--- src/rtl/bw_clk_gclk_pkg.sv ---
// Shared definitions for the gclk ratio divider: divider width, minimum ratio,
// configuration FSM states and the ratio clamp helper.
package bw_clk_gclk_pkg;

   localparam int DIV_W = 5;
   localparam logic [DIV_W-1:0] DIV_MIN = 5'd2;
   localparam logic [DIV_W-1:0] DIV_ONE = 5'd1;

   typedef enum logic [1:0] {
      ST_IDLE = 2'd0,
      ST_PEND = 2'd1,
      ST_DONE = 2'd2
   } cfg_state_t;

   // Ratios of 0 and 1 cannot produce a two-phase clock, so they run as 2.
   function automatic logic [DIV_W-1:0] clamp_div(input logic [DIV_W-1:0] v);
      return (v < DIV_MIN) ? DIV_MIN : v;
   endfunction

endpackage

--- src/rtl/bw_clk_gclk_div_cnt.sv ---
// One divider domain: modulo-ratio counter plus the registered clock output,
// high for the first ceil(ratio/2) counts of each period.
module bw_clk_gclk_div_cnt
   import bw_clk_gclk_pkg::*;
(
   input  logic             rclk,
   input  logic             reset,
   input  logic [DIV_W-1:0] ratio,
   output logic [DIV_W-1:0] cnt,
   output logic             clk_out
);

   logic [DIV_W:0] half;
   logic           at_end;

   assign half   = ({1'b0, ratio} + {{DIV_W{1'b0}}, 1'b1}) >> 1;
   assign at_end = (cnt >= (ratio - DIV_ONE));

   always_ff @(posedge rclk) begin
      if (reset) begin
         cnt     <= '0;
         clk_out <= 1'b0;
      end else begin
         cnt     <= at_end ? '0 : cnt + DIV_ONE;
         clk_out <= ({1'b0, cnt} < half);
      end
   end

endmodule

--- src/rtl/bw_clk_gclk_ratio_div.sv ---
// jbus/ddr clock ratio divider with handshaked ratio change at the common
// alignment point. Define GCLK_DIV_SYNC_EN to drive gclk_sync; otherwise it is 0.
module bw_clk_gclk_ratio_div
   import bw_clk_gclk_pkg::*;
#(
   parameter int JBUS_DIV_RST = 4,
   parameter int DDR_DIV_RST  = 2
) (
   input  logic       rclk,
   input  logic       reset,
   input  logic       cfg_req,
   input  logic [4:0] cfg_jbus_div,
   input  logic [4:0] cfg_ddr_div,
   output logic       cfg_ack,
   output logic       jbus_clk_out,
   output logic       ddr_clk_out,
   output logic       gclk_sync
);

   localparam logic [DIV_W-1:0] JBUS_RST_N = clamp_div(DIV_W'(JBUS_DIV_RST));
   localparam logic [DIV_W-1:0] DDR_RST_N  = clamp_div(DIV_W'(DDR_DIV_RST));

   cfg_state_t       state;
   logic [DIV_W-1:0] n_jbus, n_ddr;
   logic [DIV_W-1:0] sh_jbus, sh_ddr;
   logic [DIV_W-1:0] cnt_jbus, cnt_ddr;
   logic             align;

   // Both counters sit on their last count, so both wrap together this edge.
   assign align = (state == ST_PEND) &&
                  (cnt_jbus == (n_jbus - DIV_ONE)) &&
                  (cnt_ddr  == (n_ddr  - DIV_ONE));

   always_ff @(posedge rclk) begin
      if (reset) begin
         state   <= ST_IDLE;
         n_jbus  <= JBUS_RST_N;
         n_ddr   <= DDR_RST_N;
         sh_jbus <= '0;
         sh_ddr  <= '0;
         cfg_ack <= 1'b0;
      end else begin
         cfg_ack <= align;
         case (state)
            ST_IDLE: begin
               if (cfg_req) begin
                  sh_jbus <= clamp_div(cfg_jbus_div);
                  sh_ddr  <= clamp_div(cfg_ddr_div);
                  state   <= ST_PEND;
               end
            end
            ST_PEND: begin
               if (align) begin
                  n_jbus <= sh_jbus;
                  n_ddr  <= sh_ddr;
                  state  <= ST_DONE;
               end
            end
            ST_DONE: begin
               if (!cfg_req) state <= ST_IDLE;
            end
            default: state <= ST_IDLE;
         endcase
      end
   end

   bw_clk_gclk_div_cnt u_jbus (
      .rclk    (rclk),
      .reset   (reset),
      .ratio   (n_jbus),
      .cnt     (cnt_jbus),
      .clk_out (jbus_clk_out)
   );

   bw_clk_gclk_div_cnt u_ddr (
      .rclk    (rclk),
      .reset   (reset),
      .ratio   (n_ddr),
      .cnt     (cnt_ddr),
      .clk_out (ddr_clk_out)
   );

`ifdef GCLK_DIV_SYNC_EN
   always_ff @(posedge rclk) begin
      if (reset) gclk_sync <= 1'b0;
      else       gclk_sync <= (cnt_jbus == '0) && (cnt_ddr == '0);
   end
`else
   assign gclk_sync = 1'b0;
`endif

endmodule

--- config.mk ---
export PLATFORM = asap7
export DESIGN_NAME = bw_clk_gclk_ratio_div
export DESIGN_NICKNAME = d
export VERILOG_FILES = /design/src/rtl/bw_clk_gclk_pkg.sv /design/src/rtl/bw_clk_gclk_div_cnt.sv /design/src/rtl/bw_clk_gclk_ratio_div.sv
export SDC_FILE = /design/constraint.sdc
export NUM_CORES = 1
export LEC_CHECK = 0
export ABC_AREA = 1
export BUFFER_PORTS_ARGS = -buffer_cell BUFx2_ASAP7_75t_R
export CAP_MARGIN = 20
export CELL_PAD_IN_SITES_DETAIL_PLACEMENT = 1
export CELL_PAD_IN_SITES_GLOBAL_PLACEMENT = 2
export CORE_MARGIN = 1
export CORE_UTILIZATION = 42
export CORNER = WC
export CTS_BUF_LIST = BUFx8_ASAP7_75t_R
export CTS_CLUSTER_DIAMETER = 20
export CTS_CLUSTER_SIZE = 16
export DETAILED_ROUTE_END_ITERATION = 10
export GPL_TIMING_DRIVEN = 0
export PLACE_DENSITY = 0.91
export SYNTH_ARGS = -nofsm -noshare
export SYNTH_HDL_FRONTEND = slang
export SYNTH_SLANG_ARGS = --single-unit
--- constraint.sdc ---
# times in ps, capacitances in fF
create_clock -name rclk -period 550 [get_ports rclk]
set_clock_uncertainty 5 [all_clocks]
set_input_delay 55 -clock rclk [delete_from_list [all_inputs] [get_ports rclk]]
set_output_delay 55 -clock rclk [all_outputs]
set_load 0.5 [all_outputs]
==> results.py, run 1 <==
metrics = {
    "route": {
        "postRouteAntennaNets": 0,
        "drc_errors": 0,
        "vias": 2447,
        "routedLengthm2_um": 269,
        "m3WireLength_um": 319,
        "first_iter_violations": 43,
        "via_per_inst": 5.88,
        "wl_per_cell_um": 1.52,
        "routed_wirelength_um": 632,
        "wl_m4_um": 35,
        "dr.pass1.iters": 2,
    },
    "synthesis": {
        "ys_types": 36,
        "ys_seq_area_share_pct": 25.0,
        "avgSynthCellArea_sq_um": 0.127,
        "synthArstFlopShare_pct": 0,
        "syn_area_sq_um": 40.8,
        "synthFlopType": "DFFHQNx1",
        "synth_top_area_share_pct": 25.0,
        "synthTopCellsByArea": "DFFHQNx1 (25%), OAI21x1 (8.0%), XOR2x2 (5.9%)",
        "ys_seq_elements": 35,
        "syn-instance-count": 322,
        "yosysWarnings": 1,
        "syn_nets": 335,
        "yosys.area.top_type": "DFFHQNx1",
    },
    "finish": {
        "fin_nets": 356,
        "utilization_pct": 47.3,
        "synthToLayoutAreaGrowth_pct": 10.3,
        "drive_above_1_share_pct": 38.7,
        "antenna_cells": 0,
    },
    "global_routing": {
        "grt_pass1_wl_um": 1140,
        "grt_pass1_vias": 2482,
        "overflow": 0,
        "grt_max_degree": 12,
        "grt_usage_pct": 6.27,
    },
    "power": {
        "swShare_pct": 33.2,
        "powerDensity_nw_per_um2": 4400,
        "power_frac_clock_pct": 24.0,
        "combPwrFrac_pct": 38.0,
        "switchingPower_mw": 0.0656,
        "p_int_mw": 0.132,
        "peakVddDrop_v": 0.00174,
        "p_leak_nw": 643,
        "power_frac_seq_pct": 38.1,
    },
    "die": {
        "core_sq_um": 95.0,
        "dieHeight_um": 11.9,
        "ios": 17,
        "die-area_sq_um": 140,
        "start_util_pct": 42.9,
        "rows": 36,
        "die_w_um": 11.9,
    },
    "cts": {
        "cts.clk_slew.worst_paths_ps": 23,
        "cts_sinks": 35,
        "ctsRootBufferMaster": "BUFx8",
        "cts_hold_buf": 0,
        "tritoncts": "done",
        "clk-insertion-delay-late_ps": 68,
        "htree_levels": 2,
        "cts_buffer_depth": 2,
        "cts_resized": 0,
        "cts-buffers-inserted": 5,
        "post-cts-setup-buffer-count": 0,
    },
    "placement": {
        "hpwl_um": 531,
        "portBuffers": 14,
        "place_congestion": 0.533,
    },
    "critical_path": {
        "worstReg2RegEnd": "n_jbus[4]$_SDFFE_PP0P_",
        "r2r_cells": 10,
        "cp-start-kind": "register",
        "r2r_slack_ps": 86,
        "critPathTopFamily": "simple AND/OR/NAND/NOR gates",
        "timing.rr.start": "n_ddr[0]$_SDFFE_PP0P_",
        "path_max_fanout": 10,
        "path_cells": "BUFx12f -> NAND2x2 -> NOR2x2 -> NAND3x1 -> AOI21x1 -> OAI21x1 -> NOR2x2 -> NAND2x2 -> NOR2x1 -> NOR2x2",
        "required_ps": 593,
        "critPathArrivalTime_ps": 507,
        "slowest_stage": "DFFHQNx1",
        "cp-end-kind": "register",
        "critPathMaxStageDelay_ps": 91,
        "worst-path-buf-inv": 1,
        "crit_path_frequent_cell": "NOR2x2",
        "path_class": "reg2reg",
    },
    "timing": {
        "tightestPinTransition_ps": 101,
        "rsz0062_at_grt": "false",
        "whs_ps": 5.75,
        "post-route-period-util_pct": 84.4,
        "max_freq_mhz": 2150,
        "layout_min_cycle_time_ps": 464,
        "drv_slew": 0,
        "relSlewSlack_pct": 68.3,
        "finalSetupViolCount": 0,
        "setup-tns-final_ps": 0,
        "hold_viol_final": 0,
    },
    "status": {
        "status": "completed",
    },
    "min_path": {
        "hold_depth": 2,
        "worstHoldStart": "reset",
        "hold_path_class": "in2reg",
        "min_to": "state[0]$_SDFFE_PP0P_",
    },
    "flow_run": {
        "drv_cap": 0,
    },
}
-- power by group through the flow --
| stage | combinational (mW) | sequential, mW | clock (mW) |
|---|---|---|---|
| 2_1_floorplan | 0.0672 | 0.0769 | 0 |
| 3_3_place_gp | 0.0747 | 0.0774 | 0 |
| 3_5_place_dp | 0.0758 | 0.0775 | 0 |
| 4_1_cts | 0.0762 | 0.0755 | 0.0484 |
| 5_1_grt | 0.0799 | 0.0758 | 0.0506 |
| 6_report | 0.0751 | 0.0753 | 0.0474 |
-- cell usage after synthesis, types with 11 or more instances --
cell / instances
AND2x2: 14
OA21x2: 16
NOR3x1: 11
AOI21x1: 20
NOR2x2: 13
NOR2x1: 23
BUFx2: 15
DFFHQNx1: 35
NAND2x1: 23
INVx1: 37
OAI21x1: 28
AO21x1: 11
XOR2x2: 15
-- routing by layer --
| metal | vias up | GRT usage, % | part of all wire [%] |
|---|---|---|---|
| M1 | 1056 | - | - |
| M2 | 1339 | 14.0 | 43 |
| M3 | 44 | 13.0 | 50 |
| M4 | 8 | 2.06 | 5.5 |
| M5 | 0 | 1.30 | 1.3 |
| M6 | 0 | 0 | 0 |
| M7 | - | 0 | 0 |
-- layout by cell type (no fill, tap or decap), types with 5 or more instances in the layout --
cell type / n
BUFx8: 5
NAND2x2: 7
XOR2x2: 15
AND3x1: 7
NAND2x1: 23
OA21x2: 16
OAI21x1: 28
AND2x2: 14
NOR3x1: 11
INVx1: 38
NOR2x1: 23
AO21x1: 11
NAND3x1: 6
AOI21x1: 20
DFFHQNx1: 35
BUFx2: 29
NOR2x2: 13
-- cell type report --
cell class	count	area, sq um
clock inverters	3	0.190
repair buffers	14	1.02
inverters	44	2.16
flip-flops and latches	35	10.2
clock buffers	5	0.875
plain buffers	26	2.93
well taps	72	2.10
tie cells	1	0.0437
fillers	644	50.1
multi-input cells	216	25.4
-- sequential cells by signal (all words and copies together), names as in the netlist --
name / count
cfg_ack: 1
u_jbus.clk_out: 1
n_ddr: 5
state: 2
sh_ddr: 5
u_jbus.cnt: 5
sh_jbus: 5
u_ddr.clk_out: 1
u_ddr.cnt: 5
n_jbus: 5
-- worst reg2reg max path, stage by stage, from the launching register on --
cell and delay [ps]:
DFFHQNx1 91, BUFx12f 40, NAND2x2 23, NOR2x2 23
NAND3x1 40, AOI21x1 26, OAI21x1 47, NOR2x2 34
NAND2x2 53, NOR2x1 42, NOR2x2 19
-- worst max-delay path by stage --
| stage | startpoint | end | slack [ps] | depth (start not counted) |
|---|---|---|---|---|
| final | n_ddr[0]$_SDFFE_PP0P_ | n_jbus[4]$_SDFFE_PP0P_ | 86 | 10 |
| after global routing | n_ddr[4]$_SDFFE_PP0P_ | n_ddr[0]$_SDFFE_PP0P_ | 64 | 8 |
| after CTS | n_ddr[0]$_SDFFE_PP0P_ | n_jbus[4]$_SDFFE_PP0P_ | 81 | 10 |
| after detailed placement | n_ddr[4]$_SDFFE_PP0P_ | n_jbus[4]$_SDFFE_PP0P_ | 79 | 8 |
| after global placement | n_ddr[4]$_SDFFE_PP0P_ | n_jbus[1]$_SDFFE_PP0P_ | 82 | 8 |
| after floorplan | n_ddr[0]$_SDFFE_PP0P_ | n_ddr[0]$_SDFFE_PP0P_ | 115 | 10 |
-- logic make-up after synthesis --
family          Yosys count  synth area share (%)
compound gates           80                  21.7
buf+inv                  70                  12.5
fa+ha+maj                 4                  1.29
flops                    35                  25.0
other cells               1                 0.107
simple gates            115                  32.7
xor+xnor                 17                  6.72
-- stage by stage --
| step | instance area (sq um) | worst slack [ps] | instances | power, mW |
|---|---|---|---|---|
| final | 45.0 | 85.6 | 416 | 0.198 |
| after global placement | 43.9 | 82.2 | 408 | 0.152 |
| after floorplan | 40.8 | 115 | 322 | 0.144 |
| after detailed placement | 43.9 | 78.7 | 408 | 0.153 |
| after CTS | 45.0 | 81.1 | 416 | 0.200 |
| after global routing | 45.0 | 63.8 | 416 | 0.206 |
Power figures use the tool's default switching activity.
==> run 2, diff against run 1 <==
- ABC_AREA: 1 -> 0
- CORE_UTILIZATION: 42 -> 41
- PLACE_DENSITY: 0.91 -> 0.9
- clock period: 550 -> 450 ps (I/O delays scaled with it)
==> results.py, run 2 <==
metrics = {
    "status": {
        "status": "finished with violations",
        "failed_checks": "setup timing",
    },
    "timing": {
        "setup_slack_ps": -18.5,
        "rsz0062_at_grt": "true",
        "setup-tns-final_ps": -127,
        "whs_ps": 28.3,
        "post-route-period-util_pct": 104,
        "layout_min_cycle_time_ps": 469,
        "relSlewSlack_pct": 69.9,
        "hold_viol_final": 0,
        "drv_slew": 0,
        "max_freq_mhz": 2130,
        "finalSetupViolCount": 10,
        "tightestPinTransition_ps": 96.3,
    },
    "placement": {
        "place_congestion": 0.554,
        "dp_slack_ps": -52.1,
        "portBuffers": 15,
        "dpl_cell_area_sq_um": 37.4,
        "hpwl_um": 481,
    },
    "min_path": {
        "hold_depth": 3,
        "hold_path_class": "in2reg",
        "worstHoldStart": "cfg_jbus_div[0]",
        "min_to": "sh_jbus[0]$_SDFFE_PP0P_",
    },
    "power": {
        "powerDensity_nw_per_um2": 6460,
        "peakVddDrop_v": 0.00177,
        "combPwrFrac_pct": 40.2,
        "p_leak_nw": 567,
        "p_int_mw": 0.180,
        "switchingPower_mw": 0.0758,
        "swShare_pct": 29.6,
        "power_frac_clock_pct": 23.0,
        "power_frac_seq_pct": 36.9,
    },
    "finish": {
        "drive_above_1_share_pct": 47.9,
        "final_common_cell": "BUFx2",
        "utilization_pct": 49.0,
        "fin_nets": 323,
        "design_area_sq_um": 39.6,
        "antenna_cells": 0,
        "final_cell_mix": "BUFx2 (50), DFFHQNx1 (35), INVx1 (34)",
        "synthToLayoutAreaGrowth_pct": 15.5,
    },
    "route": {
        "via_per_inst": 6.44,
        "dr.pass1.iters": 2,
        "drc_errors": 0,
        "postRouteAntennaNets": 0,
        "first_iter_violations": 80,
        "wl_per_cell_um": 1.73,
        "routed_wirelength_um": 651,
        "vias": 2429,
    },
    "cts": {
        "clk-insertion-delay-late_ps": 68,
        "htree_levels": 2,
        "cts_sinks": 35,
        "cts-buffers-inserted": 5,
        "ctsRootBufferMaster": "BUFx8",
        "cts.clk_slew.worst_paths_ps": 24,
        "tritoncts": "done",
        "cts_buffer_depth": 2,
    },
    "die": {
        "die_w_um": 11.1,
        "dieHeight_um": 11.1,
        "start_util_pct": 42.5,
        "ios": 17,
        "die-area_sq_um": 124,
        "core_sq_um": 80.8,
        "rows": 33,
    },
    "critical_path": {
        "timing.rr.start": "n_jbus[0]$_SDFFE_PP0P_",
        "path_max_fanout": 6,
        "path_class": "reg2reg",
        "r2r_cells": 9,
        "r2r_slack_ps": -19,
        "worstReg2RegEnd": "state[0]$_SDFFE_PP0P_",
        "cp-start-kind": "register",
        "startpoint": "n_jbus[0]$_SDFFE_PP0P_",
        "required_ps": 491,
        "cp-end-kind": "register",
        "critPathArrivalTime_ps": 509,
    },
    "global_routing": {
        "use_m3_pct": 14.6,
        "top_usage_layer": "M3",
        "grt_pass1_vias": 2429,
        "overflow": 0,
        "grt_pass1_wl_um": 1080,
        "grt_usage_pct": 6.76,
        "grt.m4_usage_pct": 2.12,
        "m2_usage_pct": 14.4,
        "grt_max_degree": 12,
    },
    "synthesis": {
        "yosys.area.top_type": "DFFHQNx1",
        "avgSynthCellArea_sq_um": 0.124,
        "ys_top_cells_by_count": "DFFHQNx1 (35), INVx1 (35), BUFx2 (26), OA211x2 (22), AO21x1 (18)",
        "ys_seq_elements": 35,
        "syn-instance-count": 276,
        "ys_seq_area_share_pct": 29.7,
        "syn_nets": 289,
        "synthFlopType": "DFFHQNx1",
        "synthTopCellsByArea": "DFFHQNx1 (30%), OA211x2 (7.5%), XNOR2x2 (6.1%)",
        "syn_area_sq_um": 34.3,
        "yosysWarnings": 1,
        "synth_top_area_share_pct": 29.7,
        "ys_types": 35,
        "synthArstFlopShare_pct": 0,
    },
    "flow_run": {
        "drv_cap": 0,
    },
}
-- run 2: cell types whose count changed in the layout (fill, tap and decap cells not counted), moves of 10 or more --
cell | before | now
OAI21x1 | 28 | 0
BUFx2 | 29 | 50
OA211x2 | 4 | 22
AOI21x1 | 20 | 3
NOR2x1 | 23 | 7
NOR2x2 | 13 | 0
XNOR2x2 | 1 | 13
NAND2x1 | 23 | 12
AND2x2 | 14 | 4
-- run 2: logic make-up after synthesis --
group / share of synthesized area (%)
buffers and inverters: 13.9
DFF: 29.7
AOI/OAI and AO/OA: 25.6
other: 0.127
xor gates and xnor gates: 11.3
and+or+nand+nor: 18.1
adders and majority gates: 1.15
-- run 2: critical path: stages (launching register included) --
cell and delay [ps]:
DFFHQNx1 80, BUFx6f 32, AND4x2 55, XNOR2x2 57
OA211x2 50, OA221x2 51, BUFx6f 37, BUFx6f 27
AO21x1 33, AOI21x1 18
-- run 2: power by group through the flow --
stage / Sequential, mW / Combinational (mW) / Clock (mW)
final: 0.0945 / 0.103 / 0.0588
after global routing: 0.0952 / 0.107 / 0.0618
after CTS: 0.0946 / 0.103 / 0.0596
after detailed placement: 0.0971 / 0.0997 / 0
after global placement: 0.0970 / 0.0990 / 0
after floorplan: 0.0960 / 0.0884 / 0
-- run 2: how the worst max path moves through the flow --
stage,end,cells past startpoint,slack (ps)
6_report,state[0]$_SDFFE_PP0P_,9,-19
5_1_grt,n_ddr[3]$_SDFFE_PP0P_,9,-32
4_1_cts,n_ddr[3]$_SDFFE_PP0P_,9,-18
3_5_place_dp,n_jbus[0]$_SDFFE_PP0P_,9,-52
3_3_place_gp,n_jbus[0]$_SDFFE_PP0P_,8,-50
2_1_floorplan,n_jbus[4]$_SDFFE_PP0P_,9,-32
-- run 2: layout make-up --
cell class	instances	area, sq um
Clock inverter	3	0.190
Clock buffer	5	0.875
Fill cell	567	41.2
Timing Repair Buffer	32	2.60
Inverter	35	1.60
Buffer	33	2.89
Sequential cell	35	10.2
Tap cell	66	1.92
Multi-Input combinational cell	167	19.3
Tie cell	1	0.0437
-- run 2: through the flow --
step | instances | power (mW)
4_1_cts | 377 | 0.257
3_3_place_gp | 357 | 0.196
3_5_place_dp | 357 | 0.197
2_1_floorplan | 276 | 0.184
6_report | 377 | 0.256
5_1_grt | 377 | 0.264
-- run 2: layer usage --
layer / vias up / wire [um]
M1: 1002 / -
M2: 1347 / 262
M3: 72 / 339
M4: 8 / 40
M5: 0 / 7
M6: 0 / 0
M7: - / 0
-- run 2: what timing repair did --
item / 4_1_cts / 5_1_grt
hold buffers: 0 / 0
resized for setup: 15 / 1
pin swaps: 8 / 1
gates cloned: 0 / 0
setup buffers: 17 / 0
setup endpoints to repair: 12 / 17
==> run 3, diff against run 2 <==
- ABC_AREA: 0 -> 1
- CORE_UTILIZATION: 41 -> 42
- PLACE_DENSITY: 0.9 -> 0.91
- SLEW_MARGIN: not set -> 20
==> results.py, run 3 (synthesis results as in run 1) <==
metrics = {
    "timing": {
        "max_freq_mhz": 2280,
        "drv_slew": 0,
        "post-route-period-util_pct": 97.6,
        "tightestPinTransition_ps": 96.2,
        "relSlewSlack_pct": 69.9,
        "rsz0062_at_grt": "true",
        "whs_ps": 10.1,
        "hold_viol_final": 0,
        "layout_min_cycle_time_ps": 439,
        "finalSetupViolCount": 0,
        "setup_slack_ps": 10.8,
    },
    "die": {
        "start_util_pct": 42.9,
        "rows": 36,
        "die_w_um": 11.9,
        "ios": 17,
        "core_sq_um": 95.0,
        "die-area_sq_um": 140,
        "dieHeight_um": 11.9,
    },
    "route": {
        "first_iter_violations": 43,
        "postRouteAntennaNets": 0,
        "via_per_inst": 5.88,
        "wl_per_cell_um": 1.55,
        "routed_wirelength_um": 664,
        "vias": 2516,
        "drc_errors": 0,
        "dr.pass1.iters": 2,
    },
    "power": {
        "powerDensity_nw_per_um2": 5440,
        "power.total_mw": 0.252,
        "peakVddDrop_v": 0.00250,
        "p_leak_nw": 670,
    },
    "min_path": {
        "min_to": "sh_ddr[3]$_SDFFE_PP0P_",
        "hold_depth": 2,
        "worstHoldStart": "cfg_ddr_div[3]",
        "hold_path_class": "in2reg",
    },
    "cts": {
        "cts_sinks": 35,
        "ctsRootBufferMaster": "BUFx8",
        "cts-buffers-inserted": 5,
        "htree_levels": 2,
        "clk-insertion-delay-late_ps": 68,
        "cts.clk_slew.worst_paths_ps": 23,
        "tritoncts": "done",
        "cts_buffer_depth": 2,
    },
    "critical_path": {
        "timing.rr.start": "n_jbus[1]$_SDFFE_PP0P_",
        "critPathArrivalTime_ps": 483,
        "path_class": "reg2reg",
        "cp-start-kind": "register",
        "worstReg2RegEnd": "n_ddr[2]$_SDFFE_PP0P_",
        "r2r_cells": 10,
        "r2r_slack_ps": 11,
        "path_max_fanout": 7,
        "cp-end-kind": "register",
        "required_ps": 494,
    },
    "global_routing": {
        "grt_pass1_vias": 2513,
        "grt_usage_pct": 6.44,
        "overflow": 0,
        "grt_pass1_wl_um": 1170,
        "grt_max_degree": 12,
    },
    "placement": {
        "place_congestion": 0.533,
        "portBuffers": 14,
        "hpwl_um": 531,
        "dp_slack_ps": -21.3,
    },
    "finish": {
        "synthToLayoutAreaGrowth_pct": 13.6,
        "drive_above_1_share_pct": 42.1,
        "final_cell_mix": "INVx1 (38), BUFx2 (37), DFFHQNx1 (35)",
        "fin_nets": 368,
        "antenna_cells": 0,
        "final_common_cell": "INVx1",
    },
    "status": {
        "status": "completed",
    },
    "flow_run": {
        "drv_cap": 0,
    },
}
-- run 3: stage by stage --
| step | TNS [ps] | instances | utilization [%] | instance area (sq um) |
|---|---|---|---|---|
| 2_1_floorplan | 0 | 322 | - | 40.8 |
| 4_1_cts | 0 | 421 | 47.9 | 45.5 |
| 3_3_place_gp | -151 | 408 | 46.2 | 43.9 |
| 6_report | 0 | 428 | 48.7 | 46.3 |
| 3_5_place_dp | -187 | 408 | 46.2 | 43.9 |
| 5_1_grt | -48.2 | 428 | 48.7 | 46.3 |
-- run 3: how the worst max path moves through the flow --
stage	endpoint	from	cells past startpoint	slack (ps)
after floorplan	n_ddr[0]$_SDFFE_PP0P_	n_ddr[0]$_SDFFE_PP0P_	10	15
after global placement	n_jbus[1]$_SDFFE_PP0P_	n_ddr[4]$_SDFFE_PP0P_	8	-18
after detailed placement	n_jbus[4]$_SDFFE_PP0P_	n_ddr[4]$_SDFFE_PP0P_	8	-21
after CTS	n_jbus[4]$_SDFFE_PP0P_	n_ddr[1]$_SDFFE_PP1P_	10	6
after global routing	n_jbus[1]$_SDFFE_PP0P_	n_ddr[1]$_SDFFE_PP1P_	11	-7
final	n_ddr[2]$_SDFFE_PP0P_	n_jbus[1]$_SDFFE_PP0P_	10	11
-- run 3: critical path: stages (launching register included) --
cell	delay [ps]
DFFHQNx1	91
BUFx12f	40
NAND3x2	39
NOR2x2	32
NAND2x1	27
AOI21x1	21
OAI21x1	32
NOR2x2	33
NAND2x2	44
NOR2x1	34
NOR2x2	18
-- run 3: timing repair --
action	CTS	global route
hold endpoints to repair	1	0
gates resized for setup	2	7
cloned	2	0
endpoints found under the setup margin	11	19
setup buffers	2	7
pin swaps	4	9
hold buffers	1	0
-- run 3: area by class of cell --
type / count / area [sq um]
plain buffers: 26 / 2.87
clock buffers: 5 / 0.875
clock inverters: 3 / 0.190
fillers: 645 / 48.7
inverters: 44 / 2.16
multi-input cells: 218 / 26.0
flip-flops and latches: 35 / 10.2
well taps: 72 / 2.10
tie cells: 1 / 0.0437
repair buffers: 24 / 1.84
-- run 3: layer usage --
metal	global-route usage [%]	vias to the layer above	wire, um
M6	0	0	0
M2	14.4	1386	283
M1	-	1082	-
M4	1.98	8	29
M7	0	-	0
M3	13.5	40	342
M5	1.30	0	8
-- run 3: power by group --
| part | internal, mW | switching, mW | leakage, nW |
|---|---|---|---|
| Clock | 0.0312 | 0.0270 | 19.0 |
| Combinational | 0.0487 | 0.0522 | 556 |
| Sequential | 0.0870 | 0.00499 | 95.2 |
| Total | 0.167 | 0.0842 | 670 |
